[config.mk]
export PLATFORM = asap7
export DESIGN_NAME = wb_bus_arbiter_flat
export DESIGN_NICKNAME = d
export VERILOG_FILES = /design/src/rtl/wb_bus_arbiter_if.sv /design/src/rtl/wb_bus_arbiter.sv /design/src/flat_wrapper.sv
export SDC_FILE = /design/constraint.sdc
export NUM_CORES = 1
export LEC_CHECK = 0
export BUFFER_PORTS_ARGS = -buffer_cell BUFx4_ASAP7_75t_R
export CORE_MARGIN = 1
export CORE_UTILIZATION = 30
export CORNER = WC
export CTS_CLUSTER_DIAMETER = 15
export DETAILED_ROUTE_END_ITERATION = 8
export MAX_ROUTING_LAYER = M5
export PLACE_DENSITY = 0.84
export SYNTH_ARGS = -nofsm -noshare
export SYNTH_HDL_FRONTEND = slang
export SYNTH_SLANG_ARGS = --single-unit
[constraint.sdc]
# times in ps, capacitances in fF
create_clock -name clk -period 410 [get_ports clk]
set_clock_uncertainty 15 [all_clocks]
set_input_delay 20.5 -clock clk [delete_from_list [all_inputs] [get_ports clk]]
set_output_delay 20.5 -clock clk [all_outputs]
set_load 0.5 [all_outputs]
[src/rtl/wb_bus_arbiter_if.sv]
// ---------------------------------------------------------------------------
// wb_bus_arbiter_if
//
// One Wishbone point-to-point link: the signal bundle between a bus master
// and the thing it talks to. The arbiter uses three instances of it: one
// per upstream master (the arbiter is their slave) and one towards the
// shared slave bus (the arbiter is its master).
//
// Signals (named from the master's point of view):
//   cyc, stb, we   master -> slave  cycle, strobe, write enable
//   adr[15:0]      master -> slave  address (top 4 bits select the slave)
//   dat_o[7:0]     master -> slave  write data
//   dat_i[7:0]     slave  -> master read data
//   ack            slave  -> master transfer acknowledge
//   err            slave  -> master error / watchdog pulse
//
// Modports:
//   master  drives cyc/stb/we/adr/dat_o, receives dat_i/ack/err
//   slave   receives cyc/stb/we/adr/dat_o, drives dat_i/ack/err
// ---------------------------------------------------------------------------
interface wb_bus_arbiter_if;
  logic        cyc;
  logic        stb;
  logic        we;
  logic [15:0] adr;
  logic [7:0]  dat_o;
  logic [7:0]  dat_i;
  logic        ack;
  logic        err;

  modport master (
    output cyc, stb, we, adr, dat_o,
    input  dat_i, ack, err
  );

  modport slave (
    input  cyc, stb, we, adr, dat_o,
    output dat_i, ack, err
  );
endinterface

[src/rtl/wb_bus_arbiter.sv]
// ---------------------------------------------------------------------------
// wb_bus_arbiter
//
// Two-master Wishbone arbiter in front of the shared slave bus. Master 0 is
// the CPU-side master, master 1 a secondary (DMA / test) master. Grants are
// round-robin and held for the owner's whole cyc; there is no preemption.
// Every hand-over passes through one IDLE cycle, so the shared bus always
// sees a one-cycle gap between owners.
//
// Ports:
//   clk      system clock, rising edge
//   reset    synchronous active-high reset
//   m0       master 0 link (slave modport: we receive its requests)
//   m1       master 1 link (slave modport)
//   wb       shared bus link (master modport: we drive the slaves)
//   gnt[1:0] one-hot current owner, 00 when idle
//
// Parameters:
//   TIMEOUT  cycles of stb-without-ack before the watchdog fires (2..255)
//   TO_W     watchdog counter width, 2**TO_W must exceed TIMEOUT
//
// Build option:
//   WB_ARB_TIMEOUT_EN  when defined, adds the no-ack watchdog: after
//   TIMEOUT stalled cycles the owner receives a one-cycle err pulse and the
//   bus is parked (cyc/stb low) in TOUT until the owner drops cyc. When
//   undefined there is no counter and m*.err are constant 0, so a slave
//   that never acks stalls the bus indefinitely.
// ---------------------------------------------------------------------------
module wb_bus_arbiter #(
  parameter int TIMEOUT = 16,
  parameter int TO_W    = 8
) (
  input  logic             clk,
  input  logic             reset,
  wb_bus_arbiter_if.slave  m0,
  wb_bus_arbiter_if.slave  m1,
  wb_bus_arbiter_if.master wb,
  output logic [1:0]       gnt
);

  // Elaboration-time guard on the parameter ranges.
  generate
    if (TIMEOUT < 2 || TIMEOUT > 255 || TO_W < 1 || TO_W > 30 ||
        (1 << TO_W) <= TIMEOUT) begin : g_bad_params
      $error("wb_bus_arbiter: illegal TIMEOUT/TO_W combination");
    end
  endgenerate

  typedef enum logic [1:0] {
    IDLE = 2'd0,
    G0   = 2'd1,
    G1   = 2'd2
`ifdef WB_ARB_TIMEOUT_EN
    ,
    TOUT = 2'd3
`endif
  } state_t;

  state_t      state_reg;
  logic        last_reg;   // master that owned the bus most recently
  logic [1:0]  gnt_reg;

  // Index of the master currently holding the bus. In TOUT the offender is
  // the one recorded in last_reg on entry.
  logic        own_sel;
  logic        own_cyc;
  // Which master the shared bus is actually connected to (never in TOUT).
  logic [1:0]  bus_own;

  always_comb begin
    own_sel = last_reg;
    bus_own = 2'b00;
    case (state_reg)
      G0: begin
        own_sel = 1'b0;
        bus_own = 2'b01;
      end
      G1: begin
        own_sel = 1'b1;
        bus_own = 2'b10;
      end
      default: begin
        own_sel = last_reg;
        bus_own = 2'b00;
      end
    endcase
  end

  assign own_cyc = own_sel ? m1.cyc : m0.cyc;

  // ------------------------------------------------------------------
  // Request path: combinational mux selected by the registered state.
  // ------------------------------------------------------------------
  logic        bus_cyc;
  logic        bus_stb;
  logic        bus_we;
  logic [15:0] bus_adr;
  logic [7:0]  bus_dat;

  always_comb begin
    bus_cyc = 1'b0;
    bus_stb = 1'b0;
    bus_we  = 1'b0;
    bus_adr = 16'h0000;
    bus_dat = 8'h00;
    if (bus_own[0]) begin
      bus_cyc = m0.cyc;
      bus_stb = m0.stb;
      bus_we  = m0.we;
      bus_adr = m0.adr;
      bus_dat = m0.dat_o;
    end else if (bus_own[1]) begin
      bus_cyc = m1.cyc;
      bus_stb = m1.stb;
      bus_we  = m1.we;
      bus_adr = m1.adr;
      bus_dat = m1.dat_o;
    end
  end

  assign wb.cyc   = bus_cyc;
  assign wb.stb   = bus_stb;
  assign wb.we    = bus_we;
  assign wb.adr   = bus_adr;
  assign wb.dat_o = bus_dat;

  // ------------------------------------------------------------------
  // Watchdog (optional)
  // ------------------------------------------------------------------
  logic [1:0] err_pulse;

`ifdef WB_ARB_TIMEOUT_EN
  localparam logic [TO_W-1:0] CNT_FIRE = TO_W'(TIMEOUT - 1);
  localparam logic [TO_W-1:0] CNT_MAX  = TO_W'(TIMEOUT);

  logic [TO_W-1:0] cnt_reg;
  logic [1:0]      err_reg;
  logic            own_stb;
  logic            fire;

  assign own_stb = own_sel ? m1.stb : m0.stb;
  // An ack landing on the last allowed cycle wins over the watchdog.
  assign fire    = (bus_own != 2'b00) && own_stb && !wb.ack &&
                   (cnt_reg == CNT_FIRE);
  assign err_pulse = err_reg;
`else
  assign err_pulse = 2'b00;
`endif

  // ------------------------------------------------------------------
  // Arbitration FSM
  // ------------------------------------------------------------------
  always_ff @(posedge clk) begin
    if (reset) begin
      state_reg <= IDLE;
      last_reg  <= 1'b1;   // makes master 0 win the first tie
      gnt_reg   <= 2'b00;
`ifdef WB_ARB_TIMEOUT_EN
      cnt_reg   <= '0;
      err_reg   <= 2'b00;
`endif
    end else begin
`ifdef WB_ARB_TIMEOUT_EN
      err_reg <= 2'b00;
`endif
      case (state_reg)
        IDLE: begin
          // On a tie the master that did not own the bus last wins.
          if (m0.cyc && (!m1.cyc || last_reg)) begin
            state_reg <= G0;
            gnt_reg   <= 2'b01;
          end else if (m1.cyc) begin
            state_reg <= G1;
            gnt_reg   <= 2'b10;
          end
`ifdef WB_ARB_TIMEOUT_EN
          cnt_reg <= '0;
`endif
        end

        G0, G1: begin
          if (!own_cyc) begin
            state_reg <= IDLE;
            gnt_reg   <= 2'b00;
            last_reg  <= own_sel;
          end
`ifdef WB_ARB_TIMEOUT_EN
          else if (fire) begin
            state_reg <= TOUT;
            err_reg   <= gnt_reg;
            last_reg  <= own_sel;
          end
          if (wb.ack || !own_stb) begin
            cnt_reg <= '0;
          end else if (cnt_reg != CNT_MAX) begin
            cnt_reg <= cnt_reg + TO_W'(1);
          end
`endif
        end

`ifdef WB_ARB_TIMEOUT_EN
        TOUT: begin
          cnt_reg <= '0;
          if (!own_cyc) begin
            state_reg <= IDLE;
            gnt_reg   <= 2'b00;
          end
        end
`endif

        default: begin
          state_reg <= IDLE;
          gnt_reg   <= 2'b00;
        end
      endcase
    end
  end

  // ------------------------------------------------------------------
  // Return path: ack/data only to the master the bus is connected to.
  // ------------------------------------------------------------------
  logic [1:0] ret_ack;
  logic [7:0] ret_dat [2];

  generate
    for (genvar gi = 0; gi < 2; gi++) begin : g_ret
      assign ret_ack[gi] = bus_own[gi] & wb.ack;
      assign ret_dat[gi] = bus_own[gi] ? wb.dat_i : 8'h00;
    end
  endgenerate

  assign m0.ack   = ret_ack[0];
  assign m0.dat_i = ret_dat[0];
  assign m0.err   = err_pulse[0];
  assign m1.ack   = ret_ack[1];
  assign m1.dat_i = ret_dat[1];
  assign m1.err   = err_pulse[1];

  assign gnt = gnt_reg;

endmodule
[src/flat_wrapper.sv]
// flat-port wrapper written by rule: the top's interface ports become plain ports
module wb_bus_arbiter_flat 
#(
  parameter int TIMEOUT = 16,
  parameter int TO_W    = 8
)
  (clk, reset, gnt, m0_cyc, m0_stb, m0_we, m0_adr, m0_dat_o, m0_dat_i, m0_ack, m0_err, m1_cyc, m1_stb, m1_we, m1_adr, m1_dat_o, m1_dat_i, m1_ack, m1_err, wb_cyc, wb_stb, wb_we, wb_adr, wb_dat_o, wb_dat_i, wb_ack, wb_err);
  wb_bus_arbiter_if m0_i ();
  wb_bus_arbiter_if m1_i ();
  wb_bus_arbiter_if wb_i ();
  input  logic clk;
  input  logic reset;
  output logic [1:0] gnt;
  input wire logic [$bits(m0_i.cyc)-1:0] m0_cyc;
  input wire logic [$bits(m0_i.stb)-1:0] m0_stb;
  input wire logic [$bits(m0_i.we)-1:0] m0_we;
  input wire logic [$bits(m0_i.adr)-1:0] m0_adr;
  input wire logic [$bits(m0_i.dat_o)-1:0] m0_dat_o;
  output wire logic [$bits(m0_i.dat_i)-1:0] m0_dat_i;
  output wire logic [$bits(m0_i.ack)-1:0] m0_ack;
  output wire logic [$bits(m0_i.err)-1:0] m0_err;
  input wire logic [$bits(m1_i.cyc)-1:0] m1_cyc;
  input wire logic [$bits(m1_i.stb)-1:0] m1_stb;
  input wire logic [$bits(m1_i.we)-1:0] m1_we;
  input wire logic [$bits(m1_i.adr)-1:0] m1_adr;
  input wire logic [$bits(m1_i.dat_o)-1:0] m1_dat_o;
  output wire logic [$bits(m1_i.dat_i)-1:0] m1_dat_i;
  output wire logic [$bits(m1_i.ack)-1:0] m1_ack;
  output wire logic [$bits(m1_i.err)-1:0] m1_err;
  output wire logic [$bits(wb_i.cyc)-1:0] wb_cyc;
  output wire logic [$bits(wb_i.stb)-1:0] wb_stb;
  output wire logic [$bits(wb_i.we)-1:0] wb_we;
  output wire logic [$bits(wb_i.adr)-1:0] wb_adr;
  output wire logic [$bits(wb_i.dat_o)-1:0] wb_dat_o;
  input wire logic [$bits(wb_i.dat_i)-1:0] wb_dat_i;
  input wire logic [$bits(wb_i.ack)-1:0] wb_ack;
  input wire logic [$bits(wb_i.err)-1:0] wb_err;
  assign m0_i.cyc = m0_cyc;
  assign m0_i.stb = m0_stb;
  assign m0_i.we = m0_we;
  assign m0_i.adr = m0_adr;
  assign m0_i.dat_o = m0_dat_o;
  assign m0_dat_i = m0_i.dat_i;
  assign m0_ack = m0_i.ack;
  assign m0_err = m0_i.err;
  assign m1_i.cyc = m1_cyc;
  assign m1_i.stb = m1_stb;
  assign m1_i.we = m1_we;
  assign m1_i.adr = m1_adr;
  assign m1_i.dat_o = m1_dat_o;
  assign m1_dat_i = m1_i.dat_i;
  assign m1_ack = m1_i.ack;
  assign m1_err = m1_i.err;
  assign wb_cyc = wb_i.cyc;
  assign wb_stb = wb_i.stb;
  assign wb_we = wb_i.we;
  assign wb_adr = wb_i.adr;
  assign wb_dat_o = wb_i.dat_o;
  assign wb_i.dat_i = wb_dat_i;
  assign wb_i.ack = wb_ack;
  assign wb_i.err = wb_err;
  wb_bus_arbiter #(.TIMEOUT(TIMEOUT), .TO_W(TO_W)) u_core (.clk(clk), .reset(reset), .m0(m0_i), .m1(m1_i), .wb(wb_i), .gnt(gnt));
endmodule
### Word level (Yosys, flattened, before mapping)

Index checks and enable logic that the tools add are counted.
W data, S select, Z words.

| word-level totals | value |
|---|---|
| register bits after elaboration | 3 |
| input bits | 66 |
| output and inout port bits | 49 |

| operators by class | value |
|---|---|
| eq/ne operators | 4 |
| muxes and demuxes | 19 |
| bitwise gates (word level) | 3 |
| reduce and logical (&&, ||, !) cells | 7 |

Operators by type and width:

| cell | number |
|---|---|
| $mux W16 | 2 |
| $mux W8 | 4 |
| $pmux W2 S2 | 2 |
| $mux W1 | 7 |
| $mux W2 | 3 |
| $reduce_and A2 Y1 | 2 |
| $ne A3 B2 Y1 const B | 1 |
| $and A1 B1 Y1 | 2 |
| $eq A2 B1 Y1 const B | 1 |
| $eq A2 B2 Y1 const B | 1 |
| $logic_not A2 Y1 | 1 |
| $ne A2 B2 Y1 const B | 1 |
| $pmux W1 S2 | 1 |
| $reduce_or A2 Y1 | 1 |
| $logic_and A1 B1 Y1 | 1 |
| $logic_not A1 Y1 | 1 |
| $logic_or A1 B1 Y1 | 1 |
| $not A1 Y1 | 1 |

### Logic depth before layout (Yosys ltp)

Gate-level depths: netlist of run 1.

| depth | value |
|---|---|
| depth in word-level cells | 5 |
| mapped depth | 4 |

### Least setup slack after synthesis of run 1

Ideal clock, no wire load.

| timing path | value |
|---|---|
| path kind | register -> output |
| from | reg u_core.state_reg[1] |
| to | out wb_adr[10] |
| data arrival time | 224.7 ps |
| slack | 149.8 ps |
| cell stages (with the launch flop) | 5 |
| buffers on the path | 1 |
| cell sequence | DFFHQNx1 -> INVx2 -> AND2x4 -> BUFx6f -> AO22x2 |

| between the ends | value |
|---|---|
| word-level cells in the longest chain between the ends | 4 |
| elaborated cells on any way between the ends | 5 |
| those cells by class | 2 x eq/ne; 3 x mux |

Ends and longest elaborated chain:

| what | RTL line | source |
|---|---|---|
| start, declared | wb_bus_arbiter.sv:59 | `state_t state_reg;` |
| start signal, assigned | wb_bus_arbiter.sv:155 | `state_reg <= IDLE;` |
| start signal, assigned | wb_bus_arbiter.sv:170 | `state_reg <= G0;` |
| start signal, assigned | wb_bus_arbiter.sv:173 | `state_reg <= G1;` |
| $eq A2 B2 Y1 / $eq A2 B1 Y1 (equally long branches) | wb_bus_arbiter.sv:73 | `case (state_reg)` |
| $pmux W2 S2 * | wb_bus_arbiter.sv:73 |  |
| $mux W16 | wb_bus_arbiter.sv:112 | `end else if (bus_own[1]) begin` |
| $mux W16 * | wb_bus_arbiter.sv:106 | `if (bus_own[0]) begin` |
| end, declared | flat_wrapper.sv:33 | `output wire logic [$bits(wb_i.adr)-1:0] wb_adr;` |

Every way passes the cells marked *; elsewhere a longest branch is shown, timed or not.

### Worst setup path after layout of run 1

| timing path | value |
|---|---|
| from | reg u_core.state_reg[0] |
| to | out wb_adr[15] |

Same word-level chain as after synthesis.

==> summary.txt, run 1 <==
Job
  – Number of max-cap violations: 0

Clocking
  – Clock latency on the worst-skew pair: 50 ps
  – PostCTS Resize Cnt: 0
  – Root buffer cell: BUFx2
  – Post-CTS Setup Inserts: 0
  – CTS Buf Count: 3
  – Clock sink total: 3
  – CTS tree: built
  – CTS max path bufs: 2
  – CTS H-tree lvls: 1
  – Clk slew on worst S/H paths: 15 ps
  – CTS Hold Bufs: 1

Logic synthesis
  – Syn_area_per_cell: ~0.12 um2
  – Register area share after synthesis: 0.1002
  – Ranking of synthesized cells by area: AO22x2, AND3x1, AO22x1
  – Gate Count Post-Synth: 73
  – YS warnings: 1
  – Yosys reg bits: 3
  – Synth Cell Area: roughly 8.7 um2
  – Yosys top cell area share: 0.3339
  – Largest area contributor in the netlist: AO22x2
  – Synth cell types: 19

Critical path
  – R2R Setup Slk: 120 ps
  – Worst Path Max Fanout: 27
  – Worst path arrival time: 335 ps
  – Critical Setup Path Class: register to output port
  – Reg-to-reg startpoint: u_core.state_reg[0]
  – R2R cell count: 4
  – Setup crit end kind: output port
  – Crit start category: register
  – WP data required: roughly 370 ps
  – Reg-to-reg endpoint: u_core.last_reg

Global route
  – Largest net degree at the start of global routing: 28
  – First-pass GRT wire length: 588 um
  – Vias in the first global route: 1,304
  – Total grt overflow: 0
  – GRT Total Usage: 0.1134

Power
  – Maximum VDD drop: 1.707 mV
  – Pwr dens: ~2700 nW/um2
  – LEAKAGE: approximately 370 nW

Routing
  – DR WL/cell: approximately 1.8 um
  – ANT nets after route: 0
  – Initial DRC Count: between 40 and 50
  – M3 wire len: ~150 um
  – First-pass iteration count of the detailed router: 2
  – Vias: between 1,000 and 1,500
  – Remaining DRCs: 0
  – M2 Routed Length: 122 um
  – Routed length on M4: between 60 and 70 um
  – Via density: approximately 5.8
  – WL final: ~400 um

Timing
  – Fmax: between 2000 and 3000 MHz
  – TNS Setup: 0 ps
  – Slew HR: 0.6868
  – Tmin final: between 300 and 400 ps
  – Hold Vio Cnt, Final: 0
  – Final period util: 0.9035
  – # setup viols final: 0
  – RSZ-0062 raised after global routing: no
  – Worst slew pin tran: 100.2 ps
  – Max-slew violations: 0

Placement
  – Placer Congestion: 0.5557
  – Placed Area: approximately 20 um2
  – Final HPWL DP: between 300 and 400 um
  – Port buffer count: 111

Layout
  – Largest register FFs: 2
  – Most frequent cells in the layout: BUFx4, AO22x2, AND3x1
  – Most common cell after layout, fill and taps aside: BUFx4
  – Fillcell total: about 160
  – Share of cells above drive strength 1: 0.8087
  – Area grow syn2layout: 138.1%
  – Layout net count: 250
  – Design Area, Final: between 20 and 25 um2
  – # diodes: 0

Die
  – Die area: 54.69 um2
  – Starting density of the core: 0.3184
  – I/O pin count: approximately 120
  – Die extent in y: ~7.4 um
  – Die width: roughly 7.4 um
  – Site row count: 19
  – Core footprint: 27.43 um2

Status
  – Outcome: complete, no violations

Min path
  – Hold EP: u_core.state_reg[0]
  – WHS Path Cells: 3
  – Hold crit path type: primary input to register
  – Hold wc startpoint: reset
worst max-delay path, stage by stage (launching register included):
cell	delay [ps]
DFFHQNx1	114
INVx2	26
AND2x4	53
AO22x1	51
BUFx4	40
routing by layer:
metal,track usage,part of all wire,vias up
M7,-,0,-
M6,-,0,0
M5,0.07993,0.16,0
M4,0.04789,0.15,64
M3,0.1442,0.37,128
M2,0.1655,0.31,593
M1,-,-,500
metrics by stage:
stage | hold slack (ps) | util | std cells | setup WS (ps) | power, mW
floorplan | -1.497 | - | 74 | 149.8 | 0.02124
global placement | 32.45 | 0.7448 | 216 | 99.39 | 0.04422
detailed placement | 32.79 | 0.7448 | 216 | 93.70 | 0.04461
CTS | 0.6003 | 0.7581 | 221 | 37.40 | 0.05566
global route | 0.8677 | 0.7581 | 221 | 25.58 | 0.05729
finish | 0.6284 | 0.7581 | 221 | 39.57 | 0.05530
synthesized netlist by cell type:
cell / number
AO22x2: 20
AND3x1: 18
AO22x1: 7
BUFx2: 4
BUFx3: 3
DFFHQNx1: 3
AND2x4: 2
BUFx4f: 2
BUFx6f: 2
INVx2: 2
OA21x2: 2
AND2x2: 1
AOI211x1: 1
INVx1: 1
NAND2x1: 1
NOR2x1: 1
OA211x2: 1
OAI21x1: 1
TIELOx1: 1
area by class of cell:
| type | count | area [um2] | share of cell area |
|---|---|---|---|
| timing repair buffer | 116 | 11.69 | 0.5624 |
| multi-input combinational | 55 | 6.576 | 0.3163 |
| sequential | 3 | 0.8748 | 0.04208 |
| tap | 38 | 1.108 | 0.05330 |
| tie | 2 | 0.08748 | 0.004208 |
| inverter | 3 | 0.1604 | 0.007714 |
| clock buffer | 4 | 0.2916 | 0.01403 |
where the power goes:
| part | total (mW) | internal [mW] | switching, mW |
|---|---|---|---|
| Clock | 0.0110 | 0.00756 | 0.00341 |
| Sequential | 0.00838 | 0.00756 | 0.000807 |
| Combinational | 0.0359 | 0.0261 | 0.00952 |
cells by family after synthesis:
| group | Yosys count | synth area share |
|---|---|---|
| AOI/OAI and AO/OA | 32 | 0.5092 |
| buffers and inverters | 14 | 0.1419 |
| DFF | 3 | 0.1002 |
| other | 1 | 0.005008 |
| and+or+nand+nor | 23 | 0.2437 |
worst max-delay path by stage:
stage | end | cells past startpoint | from
finish | wb_adr[15] | 4 | u_core.state_reg[0]
detailed placement | wb_adr[15] | 4 | u_core.state_reg[0]
CTS | wb_adr[15] | 4 | u_core.state_reg[0]
global placement | wb_adr[15] | 4 | u_core.state_reg[0]
global route | wb_adr[15] | 4 | u_core.state_reg[0]
floorplan | wb_adr[10] | 4 | u_core.state_reg[1]
No activity file was read; power rests on OpenSTA's default activity.
==> inputs of run 2 (changes only) <==
--- a/config.mk
+++ b/config.mk
@@ -7,12 +7,13 @@
 export LEC_CHECK = 0
 export BUFFER_PORTS_ARGS = -buffer_cell BUFx4_ASAP7_75t_R
 export CORE_MARGIN = 1
-export CORE_UTILIZATION = 30
+export CORE_UTILIZATION = 33
 export CORNER = WC
+export CTS_BUF_LIST = BUFx8_ASAP7_75t_R
 export CTS_CLUSTER_DIAMETER = 15
 export DETAILED_ROUTE_END_ITERATION = 8
 export MAX_ROUTING_LAYER = M5
-export PLACE_DENSITY = 0.84
+export PLACE_DENSITY = 0.91
 export SYNTH_ARGS = -nofsm -noshare
 export SYNTH_HDL_FRONTEND = slang
 export SYNTH_SLANG_ARGS = --single-unit
==> summary.txt, run 2 (synthesis gave the netlist of run 1 again) <==
Status
  – Outcome: complete, no violations

Timing
  – Hold Worst Slack: 1.354 ps (+0.7259 ps)
  – Final period util: 0.9013 (-0.002158)
  – Hold Vio Cnt, Final: 0 (unchanged)
  – Max-slew violations: 0 (unchanged)
  – Tmin final: 369.5 ps (-0.8846 ps)
  – # setup viols final: 0 (unchanged)
  – Fmax: 2706 MHz (+0.24%)
  – Slew HR: 0.7078 (+0.02104)
  – Worst slew pin tran: 93.49 ps (-6.733 ps)
  – TNS Setup: 0 ps (unchanged)
  – RSZ-0062 raised after global routing: no

Clocking
  – CTS tree: built
  – Clock latency on the worst-skew pair: 57 ps (+7 ps)
  – Post-CTS Setup Inserts: 0 (unchanged)
  – Clk slew on worst S/H paths: 13 ps (-2 ps)
  – Root buffer cell: BUFx8
  – CTS Buf Count: 3 (unchanged)
  – CTS H-tree lvls: 1 (unchanged)
  – Clock sink total: 3 (unchanged)
  – CTS max path bufs: 2 (unchanged)

Placement
  – Placer Congestion: 0.5724 (+3.0%)
  – Final HPWL DP: 362.4 um (+3.1%)
  – Port buffer count: 111 (unchanged)

Routing
  – First-pass iteration count of the detailed router: 4 (+2)
  – M3 wire len: 164 um (+12%)
  – ANT nets after route: 0 (unchanged)
  – Via density: 5.786 (-0.48%)
  – Remaining DRCs: 0 (unchanged)
  – WL final: 415 um (+5.1%)
  – M2 Routed Length: 128 um (+4.9%)
  – DR WL/cell: 1.886 um (+5.5%)
  – Initial DRC Count: 16 (-61%)
  – Vias: 1,273 (-0.93%)
  – Routed length on M4: 66 um (+8.2%)

Die
  – Core footprint: 24.67 um2 (-10%)
  – Die extent in y: 7.144 um (-3.4%)
  – Site row count: 18 (-1)
  – Die width: 7.144 um (-3.4%)
  – Starting density of the core: 0.3540 (+0.03557)
  – I/O pin count: 115 (unchanged)
  – Die area: 51.04 um2 (-6.7%)

Power
  – Pwr dens: 3234 nW/um2 (+22%)
  – LEAKAGE: 375.4 nW (+2.0%)
  – Maximum VDD drop: 2.514 mV (+47%)

Job
  – Number of max-cap violations: 0 (unchanged)

Layout
  – # diodes: 0 (unchanged)
  – Most frequent cells in the layout: BUFx4, AO22x2, AND3x1
  – Layout net count: 251 (+0.40%)
  – Share of cells above drive strength 1: 0.8043 (-0.004395)
  – Largest register FFs: 2 (unchanged)
  – Area grow syn2layout: 141.4%
  – Most common cell after layout, fill and taps aside: BUFx4

Critical path
  – Setup crit end kind: output port
  – WP data required: 375 ps (about the same)
  – Critical Setup Path Class: register to output port
  – Crit start category: register
  – Worst path arrival time: 334 ps (about the same)
  – Worst Path Max Fanout: 26 (-3.7%)

Min path
  – Hold crit path type: primary input to register

Global route
  – Largest net degree at the start of global routing: 28 (unchanged)
  – GRT Total Usage: 0.1250 (+0.01155)
  – Vias in the first global route: 1,321 (+1.3%)
  – First-pass GRT wire length: 622 um (+5.8%)
  – Total grt overflow: 0 (unchanged)
## run 2: cell types whose count changed in the layout (fill, tap and decap cells not counted)
cell	previous run	this run
BUFx8	0	3
INVx1	1	2
BUFx2	9	6
## run 2: where the power goes
part           switching, mW  internal, mW  leakage [nW]
clock                0.00396        0.0196          10.3
sequential          0.000677       0.00756          8.86
combinational        0.00983        0.0262           356
total                 0.0145        0.0533           375
## run 2: worst paths after layout
| check | slack (ps) | depth (start not counted) | end | from |
|---|---|---|---|---|
| setup reg to reg | 137 | 3 | u_core.state_reg[1] | u_core.state_reg[0] |
| setup / recovery | 40 | 4 | wb_dat_o[2] | u_core.state_reg[1] |
| hold reg to reg | 84 | 1 | u_core.state_reg[0] | u_core.last_reg |
| hold / removal | 1 | 3 | u_core.last_reg | m1_cyc |
## run 2: layout make-up
class	instances	area (um2)
Timing Repair Buffer	117	11.77
Clock buffer	3	0.5249
Tap cell	36	1.050
Clock inverter	1	0.04374
Sequential cell	3	0.8748
Inverter	3	0.1604
Fill cell	129	3.587
Tie cell	2	0.08748
Multi-Input combinational cell	55	6.576
## run 2: stage by stage
stage / setup slack, ps / instance area, um2 / util / total power [mW] / cells
2_1_floorplan: 149.8 / 8.777 / - / 0.02124 / 74
3_3_place_gp: 105.1 / 20.37 / 0.8257 / 0.04425 / 214
3_5_place_dp: 102.3 / 20.37 / 0.8257 / 0.04467 / 214
4_1_cts: 40.32 / 21.08 / 0.8546 / 0.06859 / 220
5_1_grt: 29.57 / 21.08 / 0.8546 / 0.07035 / 220
6_report: 40.45 / 21.08 / 0.8546 / 0.06818 / 220
## run 2: repair_timing
| item | CTS | global route |
|---|---|---|
| hold buffers | 2 | 0 |
| resized for setup | 0 | 0 |
| hold endpoints to repair | 2 | 0 |
| setup endpoints to repair | 0 | 0 |
## run 2: worst max-delay path, cell delays in order (launching register included)
cell	delay [ps]
DFFHQNx1	109
INVx2	25
AND2x4	52
AO22x2	48
BUFx4	39
## run 2: metal layers
layer | up-vias | global-route usage | share of wire
M7 | - | - | 0
M6 | 0 | - | 0
M5 | 0 | 0.07101 | 0.13
M4 | 65 | 0.04963 | 0.16
M3 | 133 | 0.1660 | 0.40
M2 | 573 | 0.1908 | 0.31
M1 | 502 | - | -
==> inputs of run 3 (changes only) <==
--- a/config.mk
+++ b/config.mk
@@ -5,6 +5,7 @@
 export SDC_FILE = /design/constraint.sdc
 export NUM_CORES = 1
 export LEC_CHECK = 0
+export ABC_AREA = 1
 export BUFFER_PORTS_ARGS = -buffer_cell BUFx4_ASAP7_75t_R
 export CORE_MARGIN = 1
 export CORE_UTILIZATION = 33
@@ -13,7 +14,7 @@
 export CTS_CLUSTER_DIAMETER = 15
 export DETAILED_ROUTE_END_ITERATION = 8
 export MAX_ROUTING_LAYER = M5
-export PLACE_DENSITY = 0.91
+export PLACE_DENSITY = 0.85
 export SYNTH_ARGS = -nofsm -noshare
 export SYNTH_HDL_FRONTEND = slang
 export SYNTH_SLANG_ARGS = --single-unit
==> summary.txt, run 3 <==
Status
  – Outcome: complete, no violations

Timing
  – Final period util: 0.9714 (+0.07005)
  – TNS Setup: 0 ps (unchanged)
  – Fmax: 2511 MHz (-7.2%)
  – RSZ-0062 raised after global routing: no
  – Worst slew pin tran: 87.21 ps (-6.280 ps)
  – Hold Worst Slack: 2.991 ps (+1.636 ps)
  – Max-slew violations: 0 (unchanged)
  – Hold Vio Cnt, Final: 0 (unchanged)
  – Tmin final: 398.3 ps (+28.72 ps)
  – Slew HR: 0.7275 (+0.01962)
  – # setup viols final: 0 (unchanged)

Job
  – Number of max-cap violations: 0 (unchanged)

Logic synthesis
  – Synth Flop Type: DFFHQNx1
  – Ranking of synthesized cells by area: AO22x2, AND3x1, DFFHQNx1
  – Largest area contributor in the netlist: AO22x2
  – Syn_area_per_cell: 0.1192 um2 (-0.35%)
  – Largest family of logic cells by synthesized area: compound AO/OA/AOI/OAI gates
  – Register area share after synthesis: 0.08633 (-0.01384)
  – Asr flop ratio synth: 0 (unchanged)
  – Yosys top cell area share: 0.2878 (-0.04612)
  – Gate Count Post-Synth: 85 (+16%)
  – Simple-Gate Fraction of Synth Area: 0.3137 (+0.06993)
  – Synth cell count leaders: AO22x2, AND3x1, AO22x1, BUFx3, BUFx6f
  – Dominant cell by count in the synthesized netlist: AO22x2
  – Post-synthesis compound-gate area fraction: 0.4302 (-0.07897)
  – Synth Cell Area: 10.13 um2 (+16%)
  – Xor/xnor cell area share of the yosys netlist: 0 (unchanged)
  – Yosys reg bits: 3 (unchanged)
  – YS warnings: 1 (unchanged)
  – Synth cell types: 24 (+5)
  – Adder-Cell Fraction of Synth Area: 0 (unchanged)

Clocking
  – CTS Buf Count: 3 (unchanged)
  – Clock latency on the worst-skew pair: 58 ps (about the same)
  – CTS Hold Bufs: 0 (-2)
  – Post-CTS Setup Inserts: 0 (unchanged)
  – Clk slew on worst S/H paths: 14 ps (about the same)
  – PostCTS Resize Cnt: 0 (unchanged)
  – CTS H-tree lvls: 1 (unchanged)
  – Root buffer cell: BUFx8
  – CTS tree: built
  – Clock sink total: 3 (unchanged)
  – CTS max path bufs: 2 (unchanged)

Min path
  – Hold crit path type: primary input to register

Placement
  – Placer Congestion: 0.5660 (-1.1%)
  – Port buffer count: 111 (unchanged)
  – Final HPWL DP: 388.9 um (+7.3%)

Die
  – Die width: 7.541 um (+5.6%)
  – Site row count: 20 (+2)
  – I/O pin count: 115 (unchanged)
  – Die area: 56.87 um2 (+11%)
  – Starting density of the core: 0.3407 (-0.01332)
  – Die extent in y: 7.541 um (+5.6%)
  – Core footprint: 29.74 um2 (+21%)

Global route
  – GRT Total Usage: 0.1275 (+0.002548)
  – Vias in the first global route: 1,350 (+2.2%)
  – First-pass GRT wire length: 709 um (+14%)
  – Total grt overflow: 0 (unchanged)
  – Largest net degree at the start of global routing: 28 (unchanged)

Power
  – Switching pwr: 0.01888 mW (+30%)
  – Sequential power share: 0.113 (-0.008)
  – LEAKAGE: 387.2 nW (+3.1%)
  – Maximum VDD drop: 2.344 mV (-6.8%)
  – Pwr dens: 3349 nW/um2 (+3.6%)
  – Sw frac: 0.2522 (+0.03996)
  – Comb power frac: 0.561 (+0.028)
  – Internal cell power: 0.05560 mW (+4.2%)
  – Fraction of power consumed by the clock network: 0.325 (-0.021)

Layout
  – Largest register FFs: 2 (unchanged)
  – Area grow syn2layout: 120.6%
  – Most frequent cells in the layout: BUFx4, AO22x2, AND3x1
  – Share of cells above drive strength 1: 0.7668 (-0.03751)
  – # diodes: 0 (unchanged)
  – Most common cell after layout, fill and taps aside: BUFx4
  – Fillcell total: 170 (+32%)
  – Layout net count: 260 (+3.6%)

Critical path
  – Critical Setup Path Class: register to output port
  – Worst Path Max Fanout: 26 (unchanged)
  – WP data required: 375 ps (about the same)
  – Setup crit end kind: output port
  – Crit start category: register
  – Worst path arrival time: 363 ps (+29 ps)

Routing
  – Initial DRC Count: 21 (+5)
  – ANT nets after route: 0 (unchanged)
  – WL final: 469 um (+13%)
  – Remaining DRCs: 0 (unchanged)
  – Vias: 1,394 (+9.5%)
  – First-pass iteration count of the detailed router: 2 (-2)
  – Via density: 5.983 (+3.4%)
  – DR WL/cell: 2.013 um (+6.7%)
[run 3: worst paths after layout]
kind / startpoint / to / slack [ps] / cells after the start
worst max-delay path: u_core.state_reg[1] / wb_adr[2] / 12 / 5
worst max register to register: u_core.state_reg[1] / u_core.state_reg[1] / 98 / 5
worst min register to register: u_core.last_reg / u_core.last_reg / 89 / 2
worst min-delay path: reset / u_core.state_reg[1] / 3 / 4
[run 3: metal layers]
layer  track usage  wire length, um
M2          0.1972              168
M3          0.1765              188
M6               -                0
M4         0.06111               68
M7               -                0
M5         0.04993               44
[run 3: per-stage QoR]
step / std cells / cell area, um2 / util / total power, mW / setup slack, ps
after floorplan: 86 / 10.18 / - / 0.02593 / 139.9
after global placement: 228 / 21.61 / 0.7265 / 0.04973 / 76.37
after detailed placement: 228 / 21.61 / 0.7265 / 0.05030 / 67.80
after CTS: 232 / 22.18 / 0.7456 / 0.07474 / 5.026
after global routing: 233 / 22.35 / 0.7515 / 0.07741 / 2.841
final: 233 / 22.35 / 0.7515 / 0.07486 / 11.73
[run 3: layout make-up]
class	count	area, um2	share of cell area
multi-input cells	64	7.684	0.3438
flip-flops and latches	3	0.8894	0.03979
tie cells	2	0.08748	0.003914
repair buffers	114	11.55	0.5166
clock inverters	1	0.04374	0.001957
clock buffers	3	0.5249	0.02348
inverters	6	0.4082	0.01826
well taps	40	1.166	0.05219
[run 3: power groups by stage]
stage | clock, mW | sequential (mW) | combinational (mW)
2_1_floorplan | 0 | 0.00790 | 0.0180
3_3_place_gp | 0 | 0.00843 | 0.0413
3_5_place_dp | 0 | 0.00846 | 0.0418
4_1_cts | 0.0245 | 0.00830 | 0.0420
5_1_grt | 0.0251 | 0.00853 | 0.0437
6_report | 0.0244 | 0.00848 | 0.0420
[run 3: critical path: stages (launching register included)]
cell and delay [ps]:
DFFHQNx1 101, INVx6 39, NAND2x2 32, INVx4 36
AO22x2 50, BUFx4 39
[run 3: kinds of logic (layout without fill, tap and decap cells)]
kind of cell,after synthesis,in the layout
AO/OA/AOI/OAI,32,32
AND/OR/NAND/NOR,31,32
buffers and inverters,18,124
flip-flops,3,3
other,1,2
